### config.mk
export PLATFORM = asap7
export DESIGN_NAME = instr_fetch_unit
export DESIGN_NICKNAME = d
export VERILOG_FILES = /design/src/rtl/instr_fetch_unit.sv
export SDC_FILE = /design/constraint.sdc
export NUM_CORES = 1
export LEC_CHECK = 0
export BUFFER_PORTS_ARGS = -buffer_cell BUFx2_ASAP7_75t_R
export CAP_MARGIN = 20
export CORE_ASPECT_RATIO = 0.75
export CORE_MARGIN = 1
export CORE_UTILIZATION = 50
export CORNER = TC
export CTS_CLUSTER_DIAMETER = 10
export DETAILED_ROUTE_END_ITERATION = 10
export GPL_TIMING_DRIVEN = 0
export PLACE_DENSITY = 0.84
export SLEW_MARGIN = 40
export SYNTH_ARGS = -nofsm -noshare
export SYNTH_HDL_FRONTEND = slang
export SYNTH_SLANG_ARGS = --single-unit
### constraint.sdc
# times in ps, capacitances in fF
create_clock -name CLK -period 370 [get_ports CLK]
set_input_delay 74 -clock CLK [delete_from_list [all_inputs] [get_ports CLK]]
set_output_delay 74 -clock CLK [all_outputs]
set_load 10 [all_outputs]
### src/rtl/instr_fetch_unit.sv
// Instruction fetch unit: owns the fetch PC, issues one word request at a
// time to instruction memory (req/ack), buffers returned words tagged with
// their PC in a small circular queue, and hands them to decode (valid/ready).
// A redirect from execute flushes the queue and restarts fetch at the target.
module instr_fetch_unit #(
    parameter logic [31:0] RESET_PC = 32'h0000_0000,
    parameter int          QDEPTH   = 2            // 2 or 4
) (
    input  logic        CLK,
    input  logic        RST,
    input  logic        REDIRECT,
    input  logic [31:0] REDIRECT_PC,
    output logic        IMEM_REQ,
    output logic [31:0] IMEM_ADDR,
    input  logic        IMEM_ACK,
    input  logic [31:0] IMEM_RDATA,
    output logic        INSTR_VALID,
    output logic [31:0] INSTR,
    output logic [31:0] INSTR_PC,
    input  logic        INSTR_READY
);

    localparam int PW = $clog2(QDEPTH);      // queue pointer width
    localparam int CW = $clog2(QDEPTH + 1);  // occupancy counter width

    localparam logic [1:0] IDLE = 2'd0;  // no request outstanding
    localparam logic [1:0] REQ  = 2'd1;  // request outstanding, data will be kept
    localparam logic [1:0] DROP = 2'd2;  // request outstanding, data will be discarded

    typedef struct packed {
        logic [31:0] instr;
        logic [31:0] pc;
    } entry_t;

    entry_t [QDEPTH-1:0] q;
    logic   [PW-1:0]     head;
    logic   [PW-1:0]     tail;
    logic   [CW-1:0]     count;
    logic   [CW-1:0]     count_nxt;

    logic [1:0]  state;
    logic [31:0] fetch_pc;
    logic        req_r;
    logic [31:0] addr_r;

    logic        push;
    logic        pop;
    logic        room;
    logic [31:0] tgt;
    logic [31:0] addr_inc;

    // Low two target bits are masked off; redirect targets are word aligned.
    assign tgt      = REDIRECT_PC & ~32'h0000_0003;
    assign addr_inc = addr_r + 32'd4;

    // Redirect outranks both queue ports: the acked word and the head are
    // simply thrown away along with the rest of the queue.
    assign push = (state == REQ) && IMEM_ACK && !REDIRECT;
    assign pop  = INSTR_VALID && INSTR_READY && !REDIRECT;

    // Occupancy after this cycle's push/pop; also decides whether fetch may
    // continue, so a same-cycle pop frees a slot without a bubble.
    always_comb begin
        count_nxt = count;
        if (push && !pop)
            count_nxt = count + 1'b1;
        else if (!push && pop)
            count_nxt = count - 1'b1;
    end

    assign room = (count_nxt < CW'(QDEPTH));

    assign IMEM_REQ    = req_r;
    assign IMEM_ADDR   = addr_r;
    assign INSTR_VALID = (count != '0);
    assign INSTR       = q[head].instr;
    assign INSTR_PC    = q[head].pc;

    // Instruction queue: circular buffer, flushed by redirect.
    always_ff @(posedge CLK) begin
        if (RST) begin
            head  <= '0;
            tail  <= '0;
            count <= '0;
            for (int i = 0; i < QDEPTH; i++)
                q[i] <= '0;
        end else if (REDIRECT) begin
            head  <= '0;
            tail  <= '0;
            count <= '0;
        end else begin
            if (push) begin
                q[tail] <= '{instr: IMEM_RDATA, pc: addr_r};
                tail    <= tail + 1'b1;
            end
            if (pop)
                head <= head + 1'b1;
            count <= count_nxt;
        end
    end

    // Fetch FSM: at most one request in flight; req/addr never change while
    // a request waits for its ack, even across a redirect.
    always_ff @(posedge CLK) begin
        if (RST) begin
            state    <= IDLE;
            req_r    <= 1'b0;
            addr_r   <= RESET_PC;
            fetch_pc <= RESET_PC;
        end else begin
            case (state)
                IDLE: begin
                    if (REDIRECT) begin
                        fetch_pc <= tgt;
                        req_r    <= 1'b1;
                        addr_r   <= tgt;
                        state    <= REQ;
                    end else if (room) begin
                        req_r  <= 1'b1;
                        addr_r <= fetch_pc;
                        state  <= REQ;
                    end
                end
                REQ: begin
                    if (REDIRECT) begin
                        fetch_pc <= tgt;
                        if (IMEM_ACK)
                            addr_r <= tgt;  // old request done, start the new one
                        else
                            state  <= DROP; // keep old request up until acked
                    end else if (IMEM_ACK) begin
                        fetch_pc <= addr_inc;
                        if (room) begin
                            addr_r <= addr_inc;
                        end else begin
                            req_r <= 1'b0;
                            state <= IDLE;
                        end
                    end
                end
                DROP: begin
                    if (REDIRECT)
                        fetch_pc <= tgt;
                    if (IMEM_ACK) begin
                        addr_r <= REDIRECT ? tgt : fetch_pc;
                        state  <= REQ;
                    end
                end
                default: begin
                    req_r <= 1'b0;
                    state <= IDLE;
                end
            endcase
        end
    end

endmodule

### asap7_excerpts/config.mk
# Excerpt of asap7/config.mk
# A value set with ?= is a default, which the design's own settings replace.
export DONT_USE_CELLS          = *x1p*_ASAP7* *xp*_ASAP7*
export DONT_USE_CELLS          += SDF* ICG*
export IO_PLACER_H             ?= M4
export IO_PLACER_V             ?= M5
export MIN_ROUTING_LAYER       ?= M2
export MIN_CLK_ROUTING_LAYER   ?= M4
export MAX_ROUTING_LAYER       ?= M7
### asap7_excerpts/tech.lef
# Excerpt of asap7/lef/asap7_tech_1x_201209.lef
LAYER M2
  TYPE ROUTING ;
  DIRECTION HORIZONTAL ;
  WIDTH 0.018 ;
  PITCH 0.045 0.036 ;
END M2
LAYER M3
  TYPE ROUTING ;
  DIRECTION VERTICAL ;
  PITCH 0.036 ;
  WIDTH 0.018 ;
END M3
LAYER M4
  TYPE ROUTING ;
  DIRECTION HORIZONTAL ;
  PITCH 0.048 ;
  WIDTH 0.024 ;
END M4
LAYER M5
  TYPE ROUTING ;
  DIRECTION VERTICAL ;
  PITCH 0.048 ;
  WIDTH 0.024 ;
END M5
LAYER M6
  TYPE ROUTING ;
  DIRECTION HORIZONTAL ;
  PITCH 0.064 ;
  WIDTH 0.032 ;
END M6
LAYER M7
  TYPE ROUTING ;
  DIRECTION VERTICAL ;
  PITCH 0.064 ;
  WIDTH 0.032 ;
  TYPE ROUTING ;
  DIRECTION VERTICAL ;
END M7
# Excerpt of asap7/lef/asap7sc7p5t_28_R_1x_220121a.lef
SITE asap7sc7p5t
  CLASS CORE ;
  SIZE 0.054 BY 0.270 ;
END asap7sc7p5t
### asap7_excerpts/setRC.tcl
# Excerpt of asap7/setRC.tcl
# kohm/um and fF/um, for estimates until the routed wires are extracted.
set_layer_rc -layer M2 -resistance 4.62311E-02 -capacitance 1.84542E-01
set_layer_rc -layer M3 -resistance 3.63251E-02 -capacitance 1.53955E-01
set_layer_rc -layer M4 -resistance 2.03083E-02 -capacitance 1.89434E-01
set_layer_rc -layer M5 -resistance 1.93005E-02 -capacitance 1.71593E-01
set_layer_rc -layer M6 -resistance 1.18619E-02 -capacitance 1.76146E-01
set_layer_rc -layer M7 -resistance 1.25311E-02 -capacitance 1.47030E-01
set_wire_rc -signal -resistance 3.23151E-02 -capacitance 1.73323E-01
set_wire_rc -clock -resistance 5.13971E-02 -capacitance 1.44549E-01
### asap7_excerpts/cells.lib
/* An excerpt, not the whole library; the values are those that the flow read. It holds, for a
   selection of cell families, the type with the most total area after synthesis of the first run.
   It also covers part of the worst setup path after synthesis of the first run. Delay tables are
   given for some arcs of that path, cut to the rows and columns near its slews and loads. Of an
   arc's conditions, only those that set its delay on the path are kept. All files have the units
   and conditions of the first. Other cells, attributes and tables are omitted. */
/* asap7/lib/NLDM/asap7sc7p5t_AO_RVT_TT_nldm_211120.lib.gz */
library (asap7sc7p5t_AO_RVT_TT_nldm_211120) {
  delay_model : table_lookup;
  capacitive_load_unit (1,ff);
  leakage_power_unit : "1pW";
  time_unit : "1ps";
  voltage_unit : "1V";
  nom_temperature : 25;
  nom_voltage : 0.7;
  operating_conditions (PVT_0P7V_25C) {
    process : 1;
    temperature : 25;
    voltage : 0.7;
  }
  lu_table_template (delay_template_7x7_x1) {
    variable_1 : input_net_transition;
    variable_2 : total_output_net_capacitance;
  }
  cell (AO22x1_ASAP7_75t_R) {
    area : 0.13122;
    pin (Y) {
      direction : output;
      function : "(A1 * A2) + (B1 * B2)";
      timing () {
        related_pin : "A2";
        timing_sense : positive_unate;
        timing_type : combinational;
        when : "(A1 * !B1 * B2)";
        cell_fall (delay_template_7x7_x1) {
          index_1 ("5, 10, 20");
          index_2 ("0.72, 1.44, 2.88");
          values ( \
            "24.6323, 27.9206, 33.4818", \
            "25.9338, 29.2303, 34.7925", \
            "28.4602, 31.7514, 37.3044" \
          );
        }
      }
    }
    pin (A1) {
      direction : input;
      capacitance : 0.373286;
      rise_capacitance : 0.373286;
      fall_capacitance : 0.372736;
    }
    pin (A2) {
      direction : input;
      capacitance : 0.408576;
      rise_capacitance : 0.404259;
      fall_capacitance : 0.408576;
    }
    pin (B1) {
      direction : input;
      capacitance : 0.396932;
      rise_capacitance : 0.396932;
      fall_capacitance : 0.391589;
    }
    pin (B2) {
      direction : input;
      capacitance : 0.423442;
      rise_capacitance : 0.423442;
      fall_capacitance : 0.423239;
    }
  }
}
/* asap7/lib/NLDM/asap7sc7p5t_INVBUF_RVT_TT_nldm_220122.lib.gz */
library (asap7sc7p5t_INVBUF_RVT_TT_nldm_211120) {
  lu_table_template (delay_template_7x7_x1) {
    variable_1 : input_net_transition;
    variable_2 : total_output_net_capacitance;
  }
  cell (BUFx2_ASAP7_75t_R) {
    area : 0.0729;
    pin (Y) {
      direction : output;
      function : "A";
      timing () {
        related_pin : "A";
        timing_sense : positive_unate;
        timing_type : combinational;
        cell_rise (delay_template_7x7_x1) {
          index_1 ("5, 10, 20, 40, 80");
          index_2 ("1.44, 2.88, 5.76, 11.52");
          values ( \
            "17.1391, 20.4947, 26.5415, 38.1179", \
            "18.9382, 22.2233, 28.3809, 39.8884", \
            "22.2077, 25.515, 31.5351, 43.0399", \
            "27.6291, 31.04, 37.1229, 48.6769", \
            "34.9755, 38.488, 44.615, 56.2311" \
          );
        }
      }
    }
    pin (A) {
      direction : input;
      capacitance : 0.534279;
      rise_capacitance : 0.534279;
      fall_capacitance : 0.53423;
    }
  }
  cell (BUFx3_ASAP7_75t_R) {
    area : 0.08748;
    pin (Y) {
      direction : output;
      function : "A";
      timing () {
        related_pin : "A";
        timing_sense : positive_unate;
        timing_type : combinational;
        cell_fall (delay_template_7x7_x1) {
          index_1 ("5, 10, 20");
          index_2 ("2.88, 5.76");
          values ( \
            "18.8667, 22.6254", \
            "20.5664, 24.3236", \
            "24.2364, 27.9728" \
          );
        }
      }
    }
    pin (A) {
      direction : input;
      capacitance : 0.62959;
      rise_capacitance : 0.62959;
      fall_capacitance : 0.629566;
    }
  }
  cell (INVx1_ASAP7_75t_R) {
    area : 0.04374;
    pin (Y) {
      direction : output;
      function : "!A";
      timing () {
        related_pin : "A";
        timing_sense : negative_unate;
        timing_type : combinational;
        cell_fall (delay_template_7x7_x1) {
          index_1 ("20, 40");
          index_2 ("0.72, 1.44");
          values ( \
            "10.1061, 13.3743", \
            "13.269, 17.8226" \
          );
        }
      }
    }
    pin (A) {
      direction : input;
      capacitance : 0.619928;
      rise_capacitance : 0.619928;
      fall_capacitance : 0.619647;
    }
  }
}
/* asap7/lib/NLDM/asap7sc7p5t_OA_RVT_TT_nldm_211120.lib.gz */
library (asap7sc7p5t_OA_RVT_TT_nldm_211120) {
  lu_table_template (delay_template_7x7_x1) {
    variable_1 : input_net_transition;
    variable_2 : total_output_net_capacitance;
  }
  cell (OA211x2_ASAP7_75t_R) {
    area : 0.11664;
    leakage_power () {
      value : 158.446;
    }
    pin (Y) {
      direction : output;
      function : "(A1 * B * C) + (A2 * B * C)";
      timing () {
        related_pin : "A1";
        timing_sense : positive_unate;
        timing_type : combinational;
        cell_rise (delay_template_7x7_x1) {
          index_1 ("10, 20, 40");
          index_2 ("1.44, 2.88");
          values ( \
            "27.4444, 31.5952", \
            "30.5091, 34.6449", \
            "36.2462, 40.3988" \
          );
        }
      }
    }
    pin (A1) {
      direction : input;
      capacitance : 0.488092;
      rise_capacitance : 0.483123;
      fall_capacitance : 0.488092;
    }
    pin (A2) {
      direction : input;
      capacitance : 0.516908;
      rise_capacitance : 0.516651;
      fall_capacitance : 0.516908;
    }
    pin (B) {
      direction : input;
      capacitance : 0.393812;
      rise_capacitance : 0.393812;
      fall_capacitance : 0.387549;
    }
    pin (C) {
      direction : input;
      capacitance : 0.404454;
      rise_capacitance : 0.404454;
      fall_capacitance : 0.395856;
    }
  }
}
/* asap7/lib/NLDM/asap7sc7p5t_SEQ_RVT_TT_nldm_220123.lib */
library (asap7sc7p5t_SEQ_RVT_TT_nldm_220123) {
  cell (DFFHQNx1_ASAP7_75t_R) {
    area : 0.2916;
    leakage_power () {
      value : 229.737;
    }
    pin (QN) {
      direction : output;
      function : "IQN";
    }
    pin (CLK) {
      direction : input;
      capacitance : 0.474736;
      rise_capacitance : 0.474467;
      fall_capacitance : 0.474736;
    }
    pin (D) {
      direction : input;
      capacitance : 0.558822;
      rise_capacitance : 0.558822;
      fall_capacitance : 0.555706;
    }
    ff (IQN,IQNN) {
      clocked_on : "CLK";
      next_state : "!D";
    }
  }
}
/* asap7/lib/NLDM/asap7sc7p5t_SIMPLE_RVT_TT_nldm_211120.lib.gz */
library (asap7sc7p5t_SIMPLE_RVT_TT_nldm_211120) {
  lu_table_template (delay_template_7x7_x1) {
    variable_1 : input_net_transition;
    variable_2 : total_output_net_capacitance;
  }
  cell (NAND2x1_ASAP7_75t_R) {
    area : 0.08748;
    leakage_power () {
      value : 91.2355;
    }
    pin (Y) {
      direction : output;
      function : "(!A) + (!B)";
      timing () {
        related_pin : "A";
        timing_sense : negative_unate;
        timing_type : combinational;
        cell_rise (delay_template_7x7_x1) {
          index_1 ("20, 40, 80");
          index_2 ("2.88, 5.76");
          values ( \
            "24.5881, 36.0576", \
            "32.1452, 43.7216", \
            "43.9521, 58.3469" \
          );
        }
      }
    }
    pin (A) {
      direction : input;
      capacitance : 0.990183;
      rise_capacitance : 0.990183;
      fall_capacitance : 0.953971;
    }
    pin (B) {
      direction : input;
      capacitance : 0.990331;
      rise_capacitance : 0.988843;
      fall_capacitance : 0.990331;
    }
  }
  cell (OR3x1_ASAP7_75t_R) {
    area : 0.08748;
    pin (Y) {
      direction : output;
      function : "(A) + (B) + (C)";
      timing () {
        related_pin : "A";
        timing_sense : positive_unate;
        timing_type : combinational;
        cell_fall (delay_template_7x7_x1) {
          index_1 ("20, 40");
          index_2 ("2.88, 5.76");
          values ( \
            "39.1567, 49.4658", \
            "44.7739, 55.0552" \
          );
        }
      }
    }
    pin (A) {
      direction : input;
      capacitance : 0.591509;
      rise_capacitance : 0.591509;
      fall_capacitance : 0.589412;
    }
    pin (B) {
      direction : input;
      capacitance : 0.553062;
      rise_capacitance : 0.541743;
      fall_capacitance : 0.553062;
    }
    pin (C) {
      direction : input;
      capacitance : 0.553348;
      rise_capacitance : 0.540973;
      fall_capacitance : 0.553348;
    }
  }
}
== The excerpt's cells in the synthesized netlist of the first run ==
Instances and area
  DFFHQNx1: count 199, total area 58.028 sq um
  OA211x2: count 174, total area 20.295 sq um
  NAND2x1: count 167, total area 14.609 sq um
  OR3x1: count 97, total area 8.486 sq um
  BUFx2: count 103, total area 7.509 sq um
  INVx1: count 119, total area 5.205 sq um
  AO22x1: count 4, total area 0.525 sq um
  BUFx3: count 4, total area 0.350 sq um
  types not in the excerpt (28): count 304, total area 33.272 sq um
  all cells: count 1171, total area 148.279 sq um

== Worst setup path after synthesis of the first run, arc by arc ==
Ideal clock, no wire load.
Start of the path
  kind: in2reg
  input arrival: 74.0 ps
Arcs
  BUFx2: arc A to Y, transitions rise to rise, input transition 0.0 ps, fanout 9, load capacitance 5.47 fF, arc delay 24.1 ps, arrival at the output 98.1 ps
  INVx1: arc A to Y, transitions rise to fall, input transition 27.7 ps, fanout 2, load capacitance 1.12 fF, arc delay 13.4 ps, arrival at the output 111.5 ps
  OR4x1: arc D to Y, transitions fall to fall, input transition 14.4 ps, fanout 1, load capacitance 0.63 fF, arc delay 38.0 ps, arrival at the output 149.5 ps
  BUFx3: arc A to Y, transitions fall to fall, input transition 13.4 ps, fanout 10, load capacitance 5.70 fF, arc delay 25.5 ps, arrival at the output 175.0 ps
  AO22x1: arc A2 to Y, transitions fall to fall, input transition 17.4 ps, fanout 3, load capacitance 2.46 fF, arc delay 35.0 ps, arrival at the output 210.0 ps
  OR3x1: arc A to Y, transitions fall to fall, input transition 22.7 ps, fanout 6, load capacitance 3.49 fF, arc delay 42.1 ps, arrival at the output 252.1 ps
  NAND2x1: arc A to Y, transitions fall to rise, input transition 30.0 ps, fanout 6, load capacitance 3.23 fF, arc delay 29.8 ps, arrival at the output 281.9 ps
  BUFx2: arc A to Y, transitions rise to rise, input transition 38.1 ps, fanout 10, load capacitance 5.82 fF, arc delay 36.7 ps, arrival at the output 318.6 ps
  OA211x2: arc A1 to Y, transitions rise to rise, input transition 29.6 ps, fanout 1, load capacitance 0.56 fF, arc delay 30.7 ps, arrival at the output 349.3 ps
At the end point
  data arrival time: 349.3 ps
  data required time: 349.9 ps
  setup slack: 0.6 ps

==> impl_metrics.sql, run 1 <==
INSERT INTO impl_metrics (metric_group, metric, value, unit) VALUES
('status', 'run_status', 'finished clean', ''),
('sta', 'final_min_period_over_clock_period', '98.7', '%'),
('sta', 'finalHoldViolCount', '0', ''),
('critical_path', 'worstPathRequired', '451', 'ps'),
('layout', 'n_antenna_cell', '0', ''),
('pwr', 'leakage', '168', 'nW'),
('layout', 'final-instance-count-excl-fill', '1484', ''),
('die', 'floorplan.initialDensity', '51.3', '%'),
('critical_path', 'critPathKind', 'register to register', ''),
('routing', 'detailroute.wirelength.m3', '1740', 'µm'),
('critical_path', 'critical_path.slowest_cell', 'DFFHQNx2_ASAP7_75t_R', ''),
('clock_tree', 'clock-sinks', '199', ''),
('global_routing', 'globalRoute.totalOverflow', '0', ''),
('clock_tree', 'root_buffer', 'BUFx4_ASAP7_75t_R', ''),
('synth', 'synthesis.yosys.warnings', '1', ''),
('critical_path', 'crit_path_cell_trace', 'OR5x1 > BUFx6f > OR4x2 > OR4x1 > OR3x1 > OA211x2 > OA211x2', ''),
('clock_tree', 'cts-hold-fix-buffers', '0', ''),
('synth', 'yosys_most_used_dff', 'DFFHQNx1_ASAP7_75t_R', ''),
('die', 'floorplan_die_width', '21.9', 'µm'),
('synth', 'synth_seq_area_share', '39.1', '%'),
('synth', 'synth_cells', '1171', ''),
('sta', 'setup_viol', '0', ''),
('layout', 'drive_above_1_share', '46.1', '%'),
('routing', 'wirelength', '3900', 'µm'),
('global_routing', 'first_global_vias', '10900', ''),
('synth', 'post_synth_xor_area_fraction', '1.63', '%'),
('critical_path', 'worst_ep_arrival_time', '446', 'ps'),
('run', 'max_cap_violations', '0', ''),
('routing', 'm2Wirelength', '1440', 'µm'),
('layout', 'area.growth.synth_to_final', '15.9', '%'),
('synth', 'synth_adder_area_share', '0', '%'),
('sta', 'timing_max_transition_violations_final', '0', ''),
('routing', 'wire_per_inst', '2.63', 'µm'),
('place', 'hpwl', '2880', 'µm'),
('sta', 'timing.final.crit_period', '365', 'ps'),
('place', 'io_buffer_count', '163', ''),
('die', 'die_height', '16.9', 'µm'),
('sta', 'fmax', '2740', 'MHz'),
('die', 'fp.dieArea', '370', 'µm²'),
('pwr', 'ir_drop', '0.00339', 'V'),
('sta', 'final.hold.worst_slack', '15.2', 'ps'),
('layout', 'fillerInstances', '1458', ''),
('synth', 'simple_gate_portion_of_the_synthesized_area', '22.3', '%'),
('clock_tree', 'cts_tree', 'done', ''),
('critical_path', 'startpoint_type', 'register', ''),
('routing', 'topRoutingLayerUsed', 'M5', ''),
('routing', 'drt.antenna.violating_nets', '0', ''),
('synth', 'synth_seq_cells', '199', ''),
('synth', 'async_sr_flop_fraction', '0', '%'),
('critical_path', 'crit_path_max_fanout', '5', ''),
('die', 'placement_rows', '54', ''),
('global_routing', 'grt.total_usage', '12.5', '%'),
('synth', 'syn-cell-area', '148', 'µm²'),
('synth', 'synth_fp_nets', '1240', ''),
('routing', 'drt_first_pass_iters', '4', ''),
('pwr', 'design_power_total', '1.59', 'mW'),
('synth', 'largest_family_of_logic_cells_by_synthesized_area', 'compound AO/OA/AOI/OAI gates', ''),
('critical_path', 'cell_mode_on_critical_path', 'OA211x2_ASAP7_75t_R', ''),
('layout', 'finalNetCount', '1432', ''),
('place', 'detailedPlace.worstSlack', '-37.1', 'ps'),
('clock_tree', 'clk_pin_slew_worst_paths', '23', 'ps'),
('sta', 'headroom_to_the_max_slew_limit', '73.5', '%'),
('synth', 'post_synth_num_cell_types', '36', ''),
('routing', 'route.detailed.vias_per_inst', '8.21', ''),
('sta', 'setup_slack', '4.91', 'ps'),
('critical_path', 'maximum_single_stage_delay_on_the_critical_path', '63', 'ps'),
('routing', 'm4WireLength', '625', 'µm'),
('routing', 'via_count', '12200', ''),
('clock_tree', 'clockBufferDepth', '2', ''),
('clock_tree', 'clk-insertion-delay-late', '88', 'ps'),
('sta', 'worst_pin_slew', '85.0', 'ps');
-- routing by layer --
layer / vias to the layer above / track usage, %
M7: - / 0
M6: 0 / 0
M5: 0 / 2.49
M4: 130 / 3.90
M3: 1161 / 23.1
M2: 6449 / 31.5
M1: 4439 / -
-- cell usage in the layout, fill, tap and decap left out, types with 3 or more instances in the layout --
cell type and count:
INVx5_ASAP7_75t_R 4, AO22x1_ASAP7_75t_R 4, OR2x2_ASAP7_75t_R 13, BUFx4f_ASAP7_75t_R 5
NOR2x1_ASAP7_75t_R 21, BUFx2_ASAP7_75t_R 202, BUFx3_ASAP7_75t_R 65, XNOR2x2_ASAP7_75t_R 14
AO21x1_ASAP7_75t_R 38, BUFx10_ASAP7_75t_R 19, OA21x2_ASAP7_75t_R 90, OR4x1_ASAP7_75t_R 17
NAND3x1_ASAP7_75t_R 3, INVx6_ASAP7_75t_R 3, AOI211x1_ASAP7_75t_R 9, OA211x2_ASAP7_75t_R 174
OAI21x1_ASAP7_75t_R 14, OR5x1_ASAP7_75t_R 3, AND2x2_ASAP7_75t_R 15, OAI22x1_ASAP7_75t_R 5
BUFx6f_ASAP7_75t_R 9, OR3x1_ASAP7_75t_R 96, AOI21x1_ASAP7_75t_R 13, NOR3x1_ASAP7_75t_R 3
NAND2x1_ASAP7_75t_R 166, OA31x2_ASAP7_75t_R 5, AND4x1_ASAP7_75t_R 3, AND3x1_ASAP7_75t_R 22
INVx1_ASAP7_75t_R 119, DFFHQNx1_ASAP7_75t_R 198
-- metrics by stage --
step                      cell area (µm²)  utilization [%]  TNS, ps
after detailed placement              163             56.5     -601
final                                 172             59.5        0
after global routing                  172             59.5    -1.75
after global placement                163             56.5     -572
after floorplan                       148                -        0
after CTS                             171             59.2        0
-- cell usage after synthesis, types with 4 or more instances --
cell / n / share of area [%]
DFFHQNx1_ASAP7_75t_R: 199 / 39
OA211x2_ASAP7_75t_R: 174 / 14
NAND2x1_ASAP7_75t_R: 167 / 9.9
INVx1_ASAP7_75t_R: 119 / 3.5
BUFx2_ASAP7_75t_R: 103 / 5.1
OR3x1_ASAP7_75t_R: 97 / 5.7
OA21x2_ASAP7_75t_R: 90 / 6.2
AO21x1_ASAP7_75t_R: 38 / 2.2
AND3x1_ASAP7_75t_R: 22 / 1.3
NOR2x1_ASAP7_75t_R: 21 / 1.2
OR4x1_ASAP7_75t_R: 18 / 1.2
AND2x2_ASAP7_75t_R: 15 / 0.88
OAI21x1_ASAP7_75t_R: 14 / 1.1
XNOR2x2_ASAP7_75t_R: 14 / 1.5
AOI21x1_ASAP7_75t_R: 13 / 1.0
OR2x2_ASAP7_75t_R: 13 / 0.77
AOI211x1_ASAP7_75t_R: 9 / 1.1
OA31x2_ASAP7_75t_R: 5 / 0.74
OAI22x1_ASAP7_75t_R: 5 / 0.49
AO22x1_ASAP7_75t_R: 4 / 0.35
BUFx3_ASAP7_75t_R: 4 / 0.24
-- layout make-up --
cell class	count	area [µm²]	share of cell area (%)
clock inverters	11	1.62	0.942
multi-input cells	744	77.1	44.8
plain buffers	107	8.59	5.00
repair buffers	174	13.7	7.98
clock buffers	21	4.42	2.57
flip-flops and latches	199	58.0	33.8
inverters	120	5.26	3.06
well taps	108	3.15	1.83
-- where the power goes --
part,switching [mW],internal (mW)
Sequential,0.0278,0.679
Clock,0.262,0.269
Combinational,0.215,0.137
Total,0.506,1.09
-- final timing paths --
path / startpoint / to / slack [ps] / cells after the start
min: IMEM_RDATA[21] / q[53] / 15 / 2
max reg2reg: IMEM_ADDR[3] / fetch_pc[30] / 5 / 7
min reg2reg: fetch_pc[26] / fetch_pc[26] / 59 / 1
max: IMEM_ADDR[3] / fetch_pc[30] / 5 / 7
-- cell families (layout without fill, tap and decap cells) --
| group | count (synthesis) | in the layout |
|---|---|---|
| and+or+nand+nor | 367 | 367 |
| AOI/OAI and AO/OA | 362 | 362 |
| buffers and inverters | 228 | 433 |
| DFF | 199 | 199 |
| xor gates and xnor gates | 15 | 15 |
-- flip-flops by register name, indices dropped and copies added (netlist names) --
register,flops
state,2
IMEM_ADDR,32
tail,1
count,2
fetch_pc,32
q,128
head,1
IMEM_REQ,1
-- what timing repair did --
action	CTS	global route
setup endpoints to repair	89	89
setup buffers	6	5
pin swaps	3	5
resized for setup	67	20
-- worst max-delay path: cells and delay by family, from the launching register on --
| kind | cells | cell delay, ps |
|---|---|---|
| AND/OR/NAND/NOR | 4 | 199 |
| buffers and inverters | 1 | 22 |
| flip-flops | 1 | 63 |
| AO/OA/AOI/OAI | 2 | 70 |
Note: power is estimated with default switching activity, not from simulation.
==> run 2: changes to the inputs <==
--- a/config.mk
+++ b/config.mk
@@ -14,7 +14,7 @@
 export CTS_CLUSTER_DIAMETER = 10
 export DETAILED_ROUTE_END_ITERATION = 10
 export GPL_TIMING_DRIVEN = 0
-export PLACE_DENSITY = 0.84
+export PLACE_DENSITY = 0.82
 export SLEW_MARGIN = 40
 export SYNTH_ARGS = -nofsm -noshare
 export SYNTH_HDL_FRONTEND = slang
==> constraint.sdc (replaced) <==
# times in ps, capacitances in fF
create_clock -name CLK -period 390 [get_ports CLK]
set_input_delay 78 -clock CLK [delete_from_list [all_inputs] [get_ports CLK]]
set_output_delay 78 -clock CLK [all_outputs]
set_load 10 [all_outputs]
==> impl_metrics.sql, run 2 (synthesized netlist as in run 1, its figures left out) <==
INSERT INTO impl_metrics (metric_group, metric, value, unit) VALUES
('status', 'run_status', 'finished clean', ''),
('critical_path', 'worstPathRequired', '471', 'ps'),
('pwr', 'ir_drop', '0.00403', 'V'),
('pwr', 'leakage', '162', 'nW'),
('routing', 'detailedRoute.firstIterationViolations', '282', ''),
('layout', 'leading_cell_types_in_the_layout_fill_and_taps_excluded', 'BUFx2_ASAP7_75t_R, DFFHQNx1_ASAP7_75t_R, OA211x2_ASAP7_75t_R', ''),
('layout', 'area.growth.synth_to_final', '15.0', '%'),
('die', 'fp.dieArea', '370', 'µm²'),
('global_routing', 'grt.total_usage', '12.4', '%'),
('global_routing', 'globalRoute.totalOverflow', '0', ''),
('die', 'floorplan.initialDensity', '51.3', '%'),
('sta', 'worst_pin_slew', '84.5', 'ps'),
('critical_path', 'cell_mode_on_critical_path', 'OR4x1_ASAP7_75t_R', ''),
('layout', 'multi_input_area', '77.1', 'µm²'),
('layout', 'regMostFlops', 'q', ''),
('critical_path', 'cp-endpoint', 'fetch_pc[28]', ''),
('sta', 'timing_max_transition_violations_final', '0', ''),
('clock_tree', 'h-tree-depth', '4', ''),
('critical_path', 'r2r_cell_count', '8', ''),
('clock_tree', 'clockBufferDepth', '2', ''),
('routing', 'wirelength', '3890', 'µm'),
('layout', 'finalNetCount', '1424', ''),
('place', 'hpwl', '2890', 'µm'),
('sta', 'headroom_to_the_max_slew_limit', '73.6', '%'),
('critical_path', 'critical_path_depth', '8', ''),
('pwr', 'power-per-cell-area', '8780', 'nW/µm²'),
('layout', 'final-seq-area', '58.0', 'µm²'),
('routing', 'drt_first_pass_iters', '4', ''),
('routing', 'wire_per_inst', '2.64', 'µm'),
('routing', 'm4WireLength', '624', 'µm'),
('sta', 'grt_setup_unrepaired', 'no', ''),
('hold_path', 'hold_path_depth', '2', ''),
('critical_path', 'crit_path_max_fanout', '10', ''),
('layout', 'fillerInstances', '1492', ''),
('clock_tree', 'cts-hold-fix-buffers', '0', ''),
('run', 'max_cap_violations', '0', ''),
('critical_path', 'r2r_start', 'IMEM_ADDR[3]', ''),
('layout', 'drive_above_1_share', '45.7', '%'),
('die', 'placement_rows', '54', ''),
('sta', 'timing.final.crit_period', '383', 'ps'),
('place', 'placed_cell_area', '163', 'µm²'),
('critical_path', 'maximum_single_stage_delay_on_the_critical_path', '76', 'ps'),
('layout', 'stdcell_area', '171', 'µm²'),
('clock_tree', 'clk-insertion-delay-late', '89', 'ps'),
('sta', 'setup_viol', '0', ''),
('critical_path', 'timing.critical_path.from', 'IMEM_ADDR[3]', ''),
('critical_path', 'buffers_inverters_on_critical_path', '2', ''),
('sta', 'final.hold.worst_slack', '21.6', 'ps'),
('die', 'floorplan_die_width', '21.9', 'µm'),
('layout', 'largest_register_ff_count', '128', ''),
('sta', 'clock_skew', '7.55', 'ps'),
('place', 'placedCellCount', '1442', ''),
('global_routing', 'global_route_wire_length_before_repair', '5790', 'µm'),
('place', 'routabilityCongestion', '0.602', ''),
('critical_path', 'critical_path.slowest_cell', 'DFFHQNx2_ASAP7_75t_R', ''),
('routing', 'route.detailed.vias_per_inst', '8.30', ''),
('critical_path', 'critPathKind', 'register to register', ''),
('routing', 'detailroute.wirelength.m3', '1700', 'µm'),
('layout', 'n_antenna_cell', '0', ''),
('hold_path', 'hold_path_class', 'input port to register', ''),
('clock_tree', 'clk_pin_slew_worst_paths', '20', 'ps'),
('layout', 'final-instance-count-excl-fill', '1476', ''),
('clock_tree', 'clock-sinks', '199', ''),
('die', 'area_inside_the_core_boundary', '289', 'µm²'),
('routing', 'via_count', '12300', ''),
('global_routing', 'grt_start_max_net_pins', '19', ''),
('clock_tree', 'root_buffer', 'BUFx4_ASAP7_75t_R', ''),
('die', 'boundaryPins', '167', ''),
('routing', 'drt.antenna.violating_nets', '0', ''),
('sta', 'finalHoldViolCount', '0', ''),
('pwr', 'design_power_total', '1.50', 'mW'),
('routing', 'm2Wirelength', '1450', 'µm'),
('clock_tree', 'cts_made_buffers', '17', ''),
('die', 'die_height', '16.9', 'µm'),
('sta', 'final_min_period_over_clock_period', '98.2', '%'),
('layout', 'final_common_cell', 'BUFx2_ASAP7_75t_R', ''),
('sta', 'setup_slack', '7.03', 'ps'),
('sta', 'fmax', '2610', 'MHz'),
('critical_path', 'crit_path_cell_trace', 'OR5x1 > BUFx3 > OR4x1 > BUFx6f > OR4x1 > XNOR2x1 > AO21x1 > OA211x2', ''),
('critical_path', 'startpoint_type', 'register', ''),
('critical_path', 'reg2reg_to', 'fetch_pc[28]', ''),
('place', 'detailedPlace.worstSlack', '-23.9', 'ps'),
('critical_path', 'endpoint_kind', 'register', ''),
('place', 'io_buffer_count', '163', ''),
('routing', 'detail_route.drc_violations', '0', ''),
('critical_path', 'worst_path_dominant_cell_family', 'simple AND/OR/NAND/NOR gates', ''),
('global_routing', 'first_global_vias', '10800', ''),
('sta', 'final.setup.tns', '0', 'ps'),
('critical_path', 'ff2ff_setup_slack', '7', 'ps'),
('critical_path', 'worst_ep_arrival_time', '464', 'ps'),
('layout', 'final_core_utilization', '59.0', '%'),
('clock_tree', 'cts_tree', 'done', '');
[run 2: cell count changes in the layout (fill, tap and decap cells not counted), moves of 2 or more]
cell,change
CKINVDCx6p67_ASAP7_75t_R,+2
BUFx6f_ASAP7_75t_R,-7
INVx6_ASAP7_75t_R,-3
BUFx2_ASAP7_75t_R,+50
BUFx3_ASAP7_75t_R,-51
[run 2: per-layer routing]
metal  global-route usage, %  vias to the layer above
M3                      22.6                     1107
M7                         0                        -
M5                      2.78                        3
M1                         -                     4422
M4                      4.10                      149
M2                      31.4                     6571
M6                         0                        0
[run 2: worst min-delay path by stage]
stage	start	endpoint	slack [ps]
CTS	IMEM_RDATA[18]	q[50]	20
global placement	fetch_pc[26]	fetch_pc[26]	58
finish	IMEM_RDATA[18]	q[50]	22
detailed placement	fetch_pc[26]	fetch_pc[26]	59
floorplan	fetch_pc[26]	fetch_pc[26]	56
global route	IMEM_RDATA[21]	q[53]	16
[run 2: what timing repair did]
action | 4_1_cts | 5_1_grt
pin swaps | 0 | 1
endpoints found under the setup margin | 58 | 76
setup buffers | 0 | 2
gates resized for setup | 2 | 22
[run 2: layout make-up]
type	instances	area share [%]
buffer	108	4.91
multi-input combinational	744	45.2
clock inverter	11	1.32
inverter	120	3.09
tap	108	1.85
clock buffer	21	2.54
sequential	199	34.0
timing repair buffer	165	7.10
[run 2: where the power goes]
part / leakage [nW] / internal, mW / switching, mW
Combinational: 109 / 0.126 / 0.203
Clock: 7.99 / 0.250 / 0.247
Sequential: 44.3 / 0.645 / 0.0274
==> run 3: changes to the inputs <==
--- a/config.mk
+++ b/config.mk
@@ -5,6 +5,7 @@
 export SDC_FILE = /design/constraint.sdc
 export NUM_CORES = 1
 export LEC_CHECK = 0
+export ABC_AREA = 1
 export BUFFER_PORTS_ARGS = -buffer_cell BUFx2_ASAP7_75t_R
 export CAP_MARGIN = 20
 export CORE_ASPECT_RATIO = 0.75
@@ -14,7 +15,8 @@
 export CTS_CLUSTER_DIAMETER = 10
 export DETAILED_ROUTE_END_ITERATION = 10
 export GPL_TIMING_DRIVEN = 0
-export PLACE_DENSITY = 0.82
+export PLACE_DENSITY = 0.81
+export SKIP_CTS_REPAIR_TIMING = 1
 export SLEW_MARGIN = 40
 export SYNTH_ARGS = -nofsm -noshare
 export SYNTH_HDL_FRONTEND = slang
==> impl_metrics.sql, run 3 <==
INSERT INTO impl_metrics (metric_group, metric, value, unit) VALUES
('status', 'run_status', 'finished clean', ''),
('layout', 'fillerInstances', '1641', ''),
('routing', 'route.detailed.vias_per_inst', '7.45', ''),
('place', 'io_buffer_count', '162', ''),
('routing', 'detailroute.wirelength.m3', '1700', 'µm'),
('synth', 'synth_cells', '1296', ''),
('critical_path', 'startpoint_type', 'register', ''),
('layout', 'leading_cell_types_in_the_layout_fill_and_taps_excluded', 'BUFx2_ASAP7_75t_R, DFFHQNx1_ASAP7_75t_R, NOR2x1_ASAP7_75t_R', ''),
('run', 'max_cap_violations', '0', ''),
('pwr', 'p_int', '1.09', 'mW'),
('synth', 'largest_family_of_logic_cells_by_synthesized_area', 'compound AO/OA/AOI/OAI gates', ''),
('critical_path', 'reg2reg_to', 'IMEM_ADDR[26]', ''),
('routing', 'topRoutingLayerUsed', 'M5', ''),
('sta', 'finalHoldViolCount', '0', ''),
('die', 'boundaryPins', '167', ''),
('critical_path', 'worstPathRequired', '312', 'ps'),
('pwr', 'seq_power_share', '41.9', '%'),
('synth', 'synth.largest_area_cell', 'DFFHQNx1_ASAP7_75t_R', ''),
('pwr', 'power-per-cell-area', '9350', 'nW/µm²'),
('sta', 'clock_skew', '6.31', 'ps'),
('die', 'die_height', '17.3', 'µm'),
('pwr', 'leakage', '161', 'nW'),
('critical_path', 'r2r_cell_count', '11', ''),
('synth', 'synth_adder_area_share', '0', '%'),
('clock_tree', 'clock-sinks', '199', ''),
('global_routing', 'globalRoute.totalOverflow', '0', ''),
('synth', 'synth_seq_area_share', '37.1', '%'),
('layout', 'finalNetCount', '1546', ''),
('critical_path', 'worst_ep_arrival_time', '301', 'ps'),
('hold_path', 'hold_path_depth', '3', ''),
('synth', 'synth.area.top_cells', 'DFFHQNx1_ASAP7_75t_R, NOR2x1_ASAP7_75t_R, AO21x1_ASAP7_75t_R, AOI21x1_ASAP7_75t_R, NAND2x1_ASAP7_75t_R', ''),
('sta', 'final.hold.worst_slack', '18.9', 'ps'),
('synth', 'synth_fp_nets', '1365', ''),
('routing', 'drt_first_pass_iters', '4', ''),
('synth', 'synth_compound_gate_area_share', '31.4', '%'),
('clock_tree', 'clk-insertion-delay-late', '87', 'ps'),
('clock_tree', 'h-tree-depth', '4', ''),
('sta', 'fmax', '2640', 'MHz'),
('hold_path', 'holdCritStartpoint', 'IMEM_ACK', ''),
('critical_path', 'endpoint_kind', 'output port', ''),
('critical_path', 'ff2ff_setup_slack', '13', 'ps'),
('layout', 'regMostFlops', 'q', ''),
('global_routing', 'grt.total_usage', '11.4', '%'),
('layout', 'area.growth.synth_to_final', '14.3', '%'),
('synth', 'yosysMostFrequentCell', 'DFFHQNx1_ASAP7_75t_R', ''),
('clock_tree', 'cts_tree', 'done', ''),
('routing', 'm4WireLength', '431', 'µm'),
('routing', 'wirelength', '3680', 'µm'),
('place', 'hpwl', '2840', 'µm'),
('pwr', 'power_frac_clock', '31.8', '%'),
('layout', 'n_antenna_cell', '0', ''),
('sta', 'setup_viol', '0', ''),
('layout', 'drive_above_1_share', '30.4', '%'),
('synth', 'synth_seq_cells', '199', ''),
('pwr', 'design_power_total', '1.67', 'mW'),
('die', 'placement_rows', '56', ''),
('critical_path', 'crit_path_max_fanout', '10', ''),
('routing', 'detail_route.drc_violations', '0', ''),
('critical_path', 'r2r_start', 'state[0]', ''),
('die', 'fp.dieArea', '388', 'µm²'),
('synth', 'synthTopCellsByCount', 'DFFHQNx1_ASAP7_75t_R, NOR2x1_ASAP7_75t_R, INVx1_ASAP7_75t_R', ''),
('routing', 'wire_per_inst', '2.30', 'µm'),
('place', 'routabilityCongestion', '0.594', ''),
('clock_tree', 'root_buffer', 'BUFx4_ASAP7_75t_R', ''),
('sta', 'headroom_to_the_max_slew_limit', '72.6', '%'),
('pwr', 'ir_drop', '0.00382', 'V'),
('sta', 'final_min_period_over_clock_period', '97.2', '%'),
('synth', 'syn_avg_cell_area', '0.121', 'µm²'),
('pwr', 'p_sw_share', '34.9', '%'),
('clock_tree', 'cts_made_buffers', '17', ''),
('sta', 'timing_max_transition_violations_final', '0', ''),
('clock_tree', 'clk_pin_slew_worst_paths', '21', 'ps'),
('clock_tree', 'clockBufferDepth', '2', ''),
('layout', 'largest_register_ff_count', '128', ''),
('synth', 'netlist.area_leader.share', '37.1', '%'),
('sta', 'worst_pin_slew', '87.6', 'ps'),
('hold_path', 'hold_path_class', 'input port to register', ''),
('pwr', 'p_sw', '0.583', 'mW'),
('synth', 'post_synth_xor_area_fraction', '0.821', '%'),
('routing', 'via_count', '11900', ''),
('hold_path', 'worstHoldEndpoint', 'state[1]', ''),
('die', 'floorplan.initialDensity', '50.7', '%'),
('global_routing', 'first_global_vias', '10700', ''),
('routing', 'detailedRoute.firstIterationViolations', '246', ''),
('pwr', 'share_comb_of_total_power', '26.4', '%'),
('global_routing', 'grt_start_max_net_pins', '20', ''),
('synth', 'syn-cell-area', '156', 'µm²'),
('critical_path', 'critPathKind', 'register to output port', ''),
('routing', 'm2Wirelength', '1450', 'µm'),
('layout', 'final_common_cell', 'BUFx2_ASAP7_75t_R', ''),
('die', 'floorplan_die_width', '22.4', 'µm'),
('synth', 'yosys_most_used_dff', 'DFFHQNx1_ASAP7_75t_R', ''),
('routing', 'drt.antenna.violating_nets', '0', ''),
('die', 'area_inside_the_core_boundary', '308', 'µm²'),
('synth', 'post_synth_num_cell_types', '32', ''),
('global_routing', 'global_route_wire_length_before_repair', '5620', 'µm'),
('synth', 'async_sr_flop_fraction', '0', '%'),
('synth', 'simple_gate_portion_of_the_synthesized_area', '20.7', '%'),
('sta', 'timing.final.crit_period', '379', 'ps'),
('synth', 'synthesis.yosys.warnings', '1', '');
## run 3: final cells by class
| cell class | instances | area (µm²) | area share, % |
|---|---|---|---|
| Sequential cell | 199 | 58.0 | 32.5 |
| Timing Repair Buffer | 162 | 11.9 | 6.65 |
| Inverter | 175 | 7.76 | 4.34 |
| Tap cell | 112 | 3.27 | 1.83 |
| Clock inverter | 11 | 2.36 | 1.32 |
| Buffer | 100 | 8.03 | 4.50 |
| Multi-Input combinational cell | 822 | 82.6 | 46.3 |
| Clock buffer | 21 | 4.65 | 2.60 |
## run 3: worst max path at each step
stage,startpoint,endpoint,slack (ps),cells after the start
CTS,head,INSTR_PC[12],-14,5
global route,head,INSTR_PC[14],-0.08,5
floorplan,IMEM_ACK,IMEM_ADDR[27],60,12
detailed placement,REDIRECT,IMEM_ADDR[26],3,12
global placement,REDIRECT,IMEM_ADDR[28],8,12
finish,head,INSTR_PC[13],11,5
## run 3: stage by stage
stage	util, %	instance area, µm²	setup slack (ps)	cells	TNS, ps
3_5_place_dp	55.6	171	3.32	1570	0
4_1_cts	57.9	178	-14.0	1602	-427
5_1_grt	58.0	179	-0.0794	1602	-0.0794
2_1_floorplan	-	156	60.5	1296	0
6_report	58.0	179	10.9	1602	0
3_3_place_gp	55.6	171	7.55	1570	0
## run 3: critical path, stage by stage, from the launching register on
cell and delay, ps:
DFFHQNx1_ASAP7_75t_R 65, BUFx4f_ASAP7_75t_R 32, BUFx4f_ASAP7_75t_R 33, NOR2x1_ASAP7_75t_R 14
AO21x1_ASAP7_75t_R 26, BUFx2_ASAP7_75t_R 37
## run 3: cell families after synthesis
| group | count (synthesis) |
|---|---|
| xor gates and xnor gates | 8 |
| AOI/OAI and AO/OA | 459 |
| buffers and inverters | 275 |
| and+or+nand+nor | 355 |
| DFF | 199 |
## run 3: metal layers
layer / GRT usage, % / vias to the layer above
M4: 3.26 / 120
M6: 0 / 0
M3: 21.8 / 837
M7: 0 / -
M2: 28.3 / 6409
M1: - / 4564
M5: 2.27 / 0
## run 3: power groups by stage
stage          Clock [mW]  Combinational (mW)  Sequential [mW]
2_1_floorplan           0               0.359            0.716
3_3_place_gp            0               0.434            0.721
3_5_place_dp            0               0.437            0.722
4_1_cts             0.530               0.439            0.699
5_1_grt             0.549               0.455            0.700
6_report            0.531               0.440            0.699
